--- src/rtl/gtfwizard_0_gtf_ch_drp_responder_if.sv ---
// DRP handshake bundle between a channel DRP initiator (master) and the
// register-window responder (slave).
interface gtfwizard_0_gtf_ch_drp_responder_if;
  logic        drpen_in;
  logic        drpwe_in;
  logic [9:0]  drpaddr_in;
  logic [15:0] drpdi_in;
  logic        drprdy_out;
  logic [15:0] drpdo_out;

  modport master (
    output drpen_in, drpwe_in, drpaddr_in, drpdi_in,
    input  drprdy_out, drpdo_out
  );

  modport slave (
    input  drpen_in, drpwe_in, drpaddr_in, drpdi_in,
    output drprdy_out, drpdo_out
  );
endinterface

--- src/rtl/gtfwizard_0_gtf_ch_drp_responder.sv ---
// GTF channel DRP stand-in: 16-bit register window answering single accesses
// after a fixed latency, with sticky protocol/range flags and a monitor port.
module gtfwizard_0_gtf_ch_drp_responder #(
  parameter int unsigned DEPTH       = 256,
  parameter int unsigned RDY_LATENCY = 4,
  parameter logic [15:0] INIT_DATA   = 16'h0000
) (
  input  logic        freerun_clk_in,
  input  logic        drp_reset_in,
  gtfwizard_0_gtf_ch_drp_responder_if.slave drp,
  output logic        busy_out,
  output logic        protocol_err_out,
  output logic        oor_err_out,
  output logic [15:0] wr_count_out,
  input  logic [9:0]  mon_addr_in,
  output logic [15:0] mon_data_out
);

  localparam int unsigned AW = (DEPTH > 1) ? $clog2(DEPTH) : 1;

  typedef enum logic [1:0] {IDLE, WAIT, RESP} state_t;

  state_t      state, state_n;
  logic [3:0]  cnt, cnt_n;
  logic        accept;
  logic [9:0]  cap_addr;
  logic        cap_we;
  logic [15:0] cap_di;
  logic        cap_in_range;
  logic        commit;

  // Storage holds its contents across drp_reset_in; only configuration loads it.
  logic [15:0] mem [DEPTH] = '{default: INIT_DATA};

  function automatic logic in_range(input logic [9:0] a);
    return {1'b0, a} < 11'(DEPTH);
  endfunction

  always_comb begin
    state_n = state;
    cnt_n   = cnt;
    accept  = 1'b0;
    case (state)
      IDLE: begin
        if (drp.drpen_in) begin
          accept  = 1'b1;
          cnt_n   = 4'(RDY_LATENCY - 1);
          state_n = (RDY_LATENCY == 1) ? RESP : WAIT;
        end
      end
      WAIT: begin
        cnt_n = cnt - 4'd1;
        if (cnt == 4'd1) state_n = RESP;
      end
      RESP:    state_n = IDLE;
      default: state_n = IDLE;
    endcase
  end

  always_comb begin
    cap_in_range   = in_range(cap_addr);
    commit         = (state == RESP) && cap_we && cap_in_range && !drp_reset_in;
    busy_out       = (state != IDLE);
    drp.drprdy_out = (state == RESP);
    drp.drpdo_out  = '0;
    if (state == RESP && !cap_we && cap_in_range)
      drp.drpdo_out = mem[cap_addr[AW-1:0]];
  end

  always_ff @(posedge freerun_clk_in) begin
    if (drp_reset_in) begin
      state            <= IDLE;
      cnt              <= '0;
      cap_addr         <= '0;
      cap_we           <= 1'b0;
      cap_di           <= '0;
      protocol_err_out <= 1'b0;
      oor_err_out      <= 1'b0;
      wr_count_out     <= '0;
    end else begin
      state <= state_n;
      cnt   <= cnt_n;
      if (accept) begin
        cap_addr <= drp.drpaddr_in;
        cap_we   <= drp.drpwe_in;
        cap_di   <= drp.drpdi_in;
      end
      // Requests arriving outside IDLE (including the RESP cycle) are dropped.
      if ((drp.drpen_in && state != IDLE) || (drp.drpwe_in && !drp.drpen_in))
        protocol_err_out <= 1'b1;
      if (accept && !in_range(drp.drpaddr_in))
        oor_err_out <= 1'b1;
      if (commit && wr_count_out != '1)
        wr_count_out <= wr_count_out + 16'd1;
    end
  end

  always_ff @(posedge freerun_clk_in) begin
    if (commit)
      mem[cap_addr[AW-1:0]] <= cap_di;
  end

  always_ff @(posedge freerun_clk_in) begin
    if (drp_reset_in)
      mon_data_out <= '0;
    else
      mon_data_out <= in_range(mon_addr_in) ? mem[mon_addr_in[AW-1:0]] : '0;
  end

endmodule
--- src/flat_wrapper.sv ---
// flat-port wrapper written by rule: the top's interface ports become plain ports
module gtfwizard_0_gtf_ch_drp_responder_flat 
#(
  parameter int unsigned DEPTH       = 256,
  parameter int unsigned RDY_LATENCY = 4,
  parameter logic [15:0] INIT_DATA   = 16'h0000
)
  (freerun_clk_in, drp_reset_in, busy_out, protocol_err_out, oor_err_out, wr_count_out, mon_addr_in, mon_data_out, drp_drpen_in, drp_drpwe_in, drp_drpaddr_in, drp_drpdi_in, drp_drprdy_out, drp_drpdo_out);
  gtfwizard_0_gtf_ch_drp_responder_if drp_i ();
  input  logic freerun_clk_in;
  input  logic drp_reset_in;
  output logic busy_out;
  output logic protocol_err_out;
  output logic oor_err_out;
  output logic [15:0] wr_count_out;
  input  logic [9:0] mon_addr_in;
  output logic [15:0] mon_data_out;
  input wire logic [$bits(drp_i.drpen_in)-1:0] drp_drpen_in;
  input wire logic [$bits(drp_i.drpwe_in)-1:0] drp_drpwe_in;
  input wire logic [$bits(drp_i.drpaddr_in)-1:0] drp_drpaddr_in;
  input wire logic [$bits(drp_i.drpdi_in)-1:0] drp_drpdi_in;
  output wire logic [$bits(drp_i.drprdy_out)-1:0] drp_drprdy_out;
  output wire logic [$bits(drp_i.drpdo_out)-1:0] drp_drpdo_out;
  assign drp_i.drpen_in = drp_drpen_in;
  assign drp_i.drpwe_in = drp_drpwe_in;
  assign drp_i.drpaddr_in = drp_drpaddr_in;
  assign drp_i.drpdi_in = drp_drpdi_in;
  assign drp_drprdy_out = drp_i.drprdy_out;
  assign drp_drpdo_out = drp_i.drpdo_out;
  gtfwizard_0_gtf_ch_drp_responder #(.DEPTH(DEPTH), .RDY_LATENCY(RDY_LATENCY), .INIT_DATA(INIT_DATA)) u_core (.freerun_clk_in(freerun_clk_in), .drp_reset_in(drp_reset_in), .drp(drp_i), .busy_out(busy_out), .protocol_err_out(protocol_err_out), .oor_err_out(oor_err_out), .wr_count_out(wr_count_out), .mon_addr_in(mon_addr_in), .mon_data_out(mon_data_out));
endmodule
--- config.mk ---
export PLATFORM = ihp-sg13g2
export DESIGN_NAME = gtfwizard_0_gtf_ch_drp_responder_flat
export DESIGN_NICKNAME = d
export VERILOG_FILES = /design/src/rtl/gtfwizard_0_gtf_ch_drp_responder_if.sv /design/src/rtl/gtfwizard_0_gtf_ch_drp_responder.sv /design/src/flat_wrapper.sv
export SDC_FILE = /design/constraint.sdc
export NUM_CORES = 2
export LEC_CHECK = 0
export BUFFER_PORTS_ARGS = -buffer_cell sg13g2_buf_2
export CAP_MARGIN = 20
export CORE_MARGIN = 20
export CORE_UTILIZATION = 45
export CTS_CLUSTER_SIZE = 4
export DETAILED_ROUTE_END_ITERATION = 7
export GPL_TIMING_DRIVEN = 1
export PLACE_DENSITY = 0.68
export SLEW_MARGIN = 20
export SYNTH_ARGS = -nofsm -noshare
export SYNTH_HDL_FRONTEND = slang
export SYNTH_SLANG_ARGS = --single-unit
--- constraint.sdc ---
create_clock -name freerun_clk_in -period 2 [get_ports freerun_clk_in]
set_clock_uncertainty 0.05 [all_clocks]
set_input_delay 0.1 -clock freerun_clk_in [delete_from_list [all_inputs] [get_ports freerun_clk_in]]
set_output_delay 0.1 -clock freerun_clk_in [all_outputs]
set_load 0.1 [all_outputs]
* Yosys cells after proc, flatten, opt, wreduce, memory -nomap -nowiden
Memories as Yosys holds them, arrays and structs flattened. A register that Yosys moved wholly into a read port is not among the register bits. Index checks and enable logic that the tools add are counted.
Operators by class: add/sub/neg operators 2, $lt $le $gt $ge 3, eq/ne operators 6, muxes and demuxes 12, bitwise operators 1, reductions and logical operators 20
Operators with widths (number):
- $lt 10x9->1 const B | 3
- $add 16x1->16 const B | 1
- $mux 16 | 1
- $mux 8 | 2
- $ne 16x16->1 const B | 1
- $logic_and 1x1->1 | 9
- $pmux 4 s2 | 1
- $eq 4x1->1 const B | 1
- $logic_not 1->1 | 4
- $mux 1 | 4
- $mux 2 | 2
- $mux 4 | 1
- $pmux 2 s2 | 1
- $reduce_and 2->1 | 2
- $reduce_bool 2->1 | 2
- $sub 4x1->4 const B | 1
- $eq 2x1->1 const B | 1
- $eq 2x2->1 const B | 1
- $logic_not 2->1 | 1
- $ne 2x1->1 const B | 1
- $ne 2x2->1 const B | 1
- $reduce_or 2->1 | 1
- $logic_or 1x1->1 | 1
- $not 1->1 | 1
Storage, ports and cells: bits in registers 51, memory bits (writable) 4096, input bits 40, output and inout bits 52, logic and storage cells 53, memories kept 1
Memory list:
- u_core.mem | words 256, bits a word 16, rd ports 2, clocked after memory_dff 2, write ports 1, line gtfwizard_0_gtf_ch_drp_responder.sv:33 | logic [15:0] mem [DEPTH] = '{default: INIT_DATA};

* Longest topological paths before layout
depth after elaboration 6, depth in mapped cells 15, depth with buffers taken out 8

* Worst setup path before layout
OpenSTA, ideal clock, no wires.
path kind register to output, start register with a tool-made name, end output port drp_drpdo_out[10], arrival 2.518 ns, data required time 1.850 ns, setup slack -0.668 ns, stages on the path, launching flop included 11, path buffers 6, cells stage by stage dfrbpq_1 -> buf_2 -> buf_8 -> buf_8 -> buf_4 -> buf_8 -> buf_4 -> mux4_1 -> mux4_1 -> a221oi_1 -> nor4_1
RTL lines:
- end: declaration | line flat_wrapper.sv:23 | output wire logic [$bits(drp_i.drpdo_out)-1:0] drp_drpdo_out;

==> impl_metrics.tcl <==
set metrics [dict create \
    outcome "finished with violations" \
    violations "fanout limit, setup timing" \
    cp_max_fo 8 \
    netlist_instances 15700 \
    drv_cap 0 \
    die_w_um 1010 \
    grt.overflow.total 0 \
    seqPwrFrac_pct 41.7 \
    rr_worst_depth 15 \
    p_int_uw 225000 \
    metal4_length_um 110000 \
    multiInputGateArea_mm2 0.188 \
    cts_max_path_buffers 5 \
    route.metal3.wl_um 596000 \
    place.gp.congestion 0.606 \
    hp-class "primary input to flop" \
    power_uw 272000 \
    relSlewSlack_pct 65.9 \
    track_usage_pct 15.9 \
    ir_worst_vdd_mv 31.1 \
    finalSetupTns_ns -35.44 \
    regToRegSetupSlack_ns -0.07 \
    ios 92 \
    synth_area_mm2 0.422 \
    sw_frac_of_total_pct 17.2 \
    drtIter0Drc 15700 \
    crit_path_end "drp_drpdo_out[15]" \
    required_ns 1.85 \
    final_cell_mix "mux2_1, tiehi, dfrbpq_1" \
    start_util_pct 45.2 \
    fillers 41500 \
    worst_ep_arrival_time_ns 3.77 \
    reg2reg_to "u_core.mem[158][11]" \
    pre_cts_ws_ns -1.46 \
    grt_max_degree 17 \
    setup_violations 583 \
    route.detailed.drc 0 \
    p_sw_uw 46700 \
    cts-root-buf "buf_16" \
    worst_setup_path_end_kind "primary output" \
    avgSynthCellArea_um2 26.9 \
    post_drt_wl_per_cell_um 53.7 \
    cts_buffers 1368 \
    fin_ws_ns -1.92 \
    first_global_vias 171000 \
    cp-start-kind "flop" \
    clock_sinks 4171 \
    core_region_area_mm2 0.933 \
    drive_gt1_share_pct 19.8 \
    vias_per_cell 7.04 \
    path_clk_slew_ns 0.02 \
    mostFrequentLayoutCell "mux2_1" \
    ys_warn_count 1 \
    fin_crit_sh_pct 196 \
    io_buffers 91 \
    grt_pass1_wl_um 1750000 \
    finalCriticalPeriod_ns 3.92 \
    clkPwrFrac_pct 52.0 \
    die_area_mm2 1.02 \
    h-tree-depth 8 \
    worst-setup-path-type "flop to primary output" \
    hpwl_um 1030000 \
    drv_slew 0 \
    final_cell_area_mm2 0.567 \
    place_area_mm2 0.493 \
    yosys_most_used_dff "dfrbpq_1" \
    ys_seq_area_share_pct 48.4 \
    share_comb_of_total_power_pct 6.2 \
    routed_wl_um 1310000 \
    fin_nets 24400 \
    vias 172000 \
    p_per_area_mw_per_mm2 479 \
    drv_fanout 6 \
    leakage_uw 28.7 \
    fmax_ghz 0.255 \
    worst_pin_slew_ns 0.855 \
    regArea_mm2 0.204 \
    ys_types 38 \
    drt-metal2-wl_um 594000 \
    rsz0062_at_grt "yes" \
    clk_latency_ns 0.61 \
    drt-pass1-iter-count 8 \
    top_layer_used "Metal5" \
    finalHoldViolCount 0 \
    timing.rr.start "u_core.state[0]" \
    num_rows 255 \
    ys_ff_latch 4171 \
    drtAntennaViolNets 0 \
    cts_tree "done" \
    antenna_found_initial 39 \
    taps 0 \
    fin_util_pct 60.8 \
    syn_to_final_growth_pct 34.3 \
    die_y_um 1010 \
]
Yosys cell counts, types with 2 or more instances:
library cell	instances	area share (%)
a221oi_1	202	0.69
nand2_2	25	0.064
xor2_1	5	0.017
nand2b_1	456	0.98
and2_1	73	0.16
buf_4	536	1.8
and4_1	10	0.034
nor3_1	96	0.21
nor4_1	28	0.072
buf_16	133	1.4
buf_8	428	2.4
xnor2_1	8	0.028
o21ai_1	530	1.1
a21o_1	25	0.075
dfrbpq_1	4171	48
nand3b_1	12	0.036
inv_2	2	0.0034
mux2_1	4415	19
inv_1	42	0.054
buf_1	618	1.1
and3_1	15	0.045
nand4_1	59	0.15
nor2_2	31	0.080
or3_1	9	0.027
buf_2	233	0.50
or4_1	7	0.024
nor2b_2	2	0.0060
nor2_1	366	0.63
a22oi_1	221	0.57
mux4_1	2066	19
or2_1	27	0.058
nand2_1	401	0.69
nor3_2	5	0.019
a21oi_1	210	0.45
nand3_1	150	0.32
nor2b_1	56	0.12
flip-flops by register name, indices dropped and copies added, names as in the netlist, named ones only:
name	count
u_core.cap_addr	10
u_core.cap_di	16
u_core.cap_we	1
u_core.cnt	4
u_core.mem	4096
u_core.mon_data_out	16
u_core.oor_err_out	1
u_core.protocol_err_out	1
u_core.state	2
u_core.wr_count_out	16
worst max-delay path, cell delays in order (launching register included):
cell	delay (ns)
dfrbpq_1	0.20
buf_8	0.12
buf_8	0.11
buf_8	0.10
buf_2	0.17
buf_2	0.22
mux4_1	0.17
mux4_1	0.18
nand2b_1	0.07
o21ai_1	0.15
buf_2	0.13
a221oi_1	0.50
buf_2	0.23
nand3_1	0.12
buf_4	0.11
o21ai_1	0.27
buf_8	0.22
buf_16	0.09
routing by layer:
layer	track usage (%)	vias to the layer above
Metal5	0.534	-
Metal1	-	78800
Metal2	35.2	84300
Metal4	2.42	498
Metal3	26.5	8671
layout make-up:
| cell class | count | share of cell area, % |
|---|---|---|
| clock buffers | 1425 | 11.4 |
| multi-input cells | 9511 | 33.2 |
| clock inverters | 1 | 0.000960 |
| repair buffers | 5121 | 14.0 |
| tie cells | 4171 | 5.34 |
| diodes | 19 | 0.0182 |
| inverters | 44 | 0.0448 |
| flip-flops and latches | 4171 | 36.0 |
power groups by stage:
stage	registers (µW)	logic [µW]	clock network [µW]
4_1_cts	113000	16300	140000
3_3_place_gp	114000	15900	0
6_report	113000	16900	141000
5_1_grt	113000	17400	144000
2_1_floorplan	114000	9880	0
3_5_place_dp	114000	15900	0
per-stage QoR:
stage,cells,hold slack [ns]
after floorplan,19800,0.156
after global placement,22800,0.202
after detailed placement,22800,0.209
after CTS,24300,0.00265
after global routing,24400,0.0192
final,24500,0.241
worst min path at each step:
stage,from,cells past startpoint,slack [ns],to
floorplan,drp_drpaddr_in[8],2,0.16,u_core.cap_addr[8]
global placement,drp_reset_in,2,0.20,u_core.cap_addr[8]
detailed placement,drp_reset_in,2,0.21,u_core.cap_addr[8]
CTS,drp_drpaddr_in[0],4,0.003,flop
global route,drp_drpaddr_in[2],4,0.02,u_core.cap_addr[2]
finish,drp_drpaddr_in[7],4,0.24,flop
repair_timing:
item                                    CTS  global route
endpoints found under the setup margin  989          2915
pin swaps                                78            83
gates cloned                              0             0
setup buffers                            77           110
endpoints found under the hold margin    68             2
hold buffers                             85             1
resized for setup                       477           363
cell families (layout without fill, tap and decap cells):
family,after synthesis,after routing,share of synthesized area (%)
muxes,6481,6481,37.6
DFF,4171,4171,48.4
buffers and inverters,1992,6591,7.28
and+or+nand+nor,1829,1829,3.73
AOI/OAI and AO/OA,1188,1188,2.93
xor gates and xnor gates,13,13,0.0447
other,1,4190,0.00172
Power figures use the tool's default switching activity.
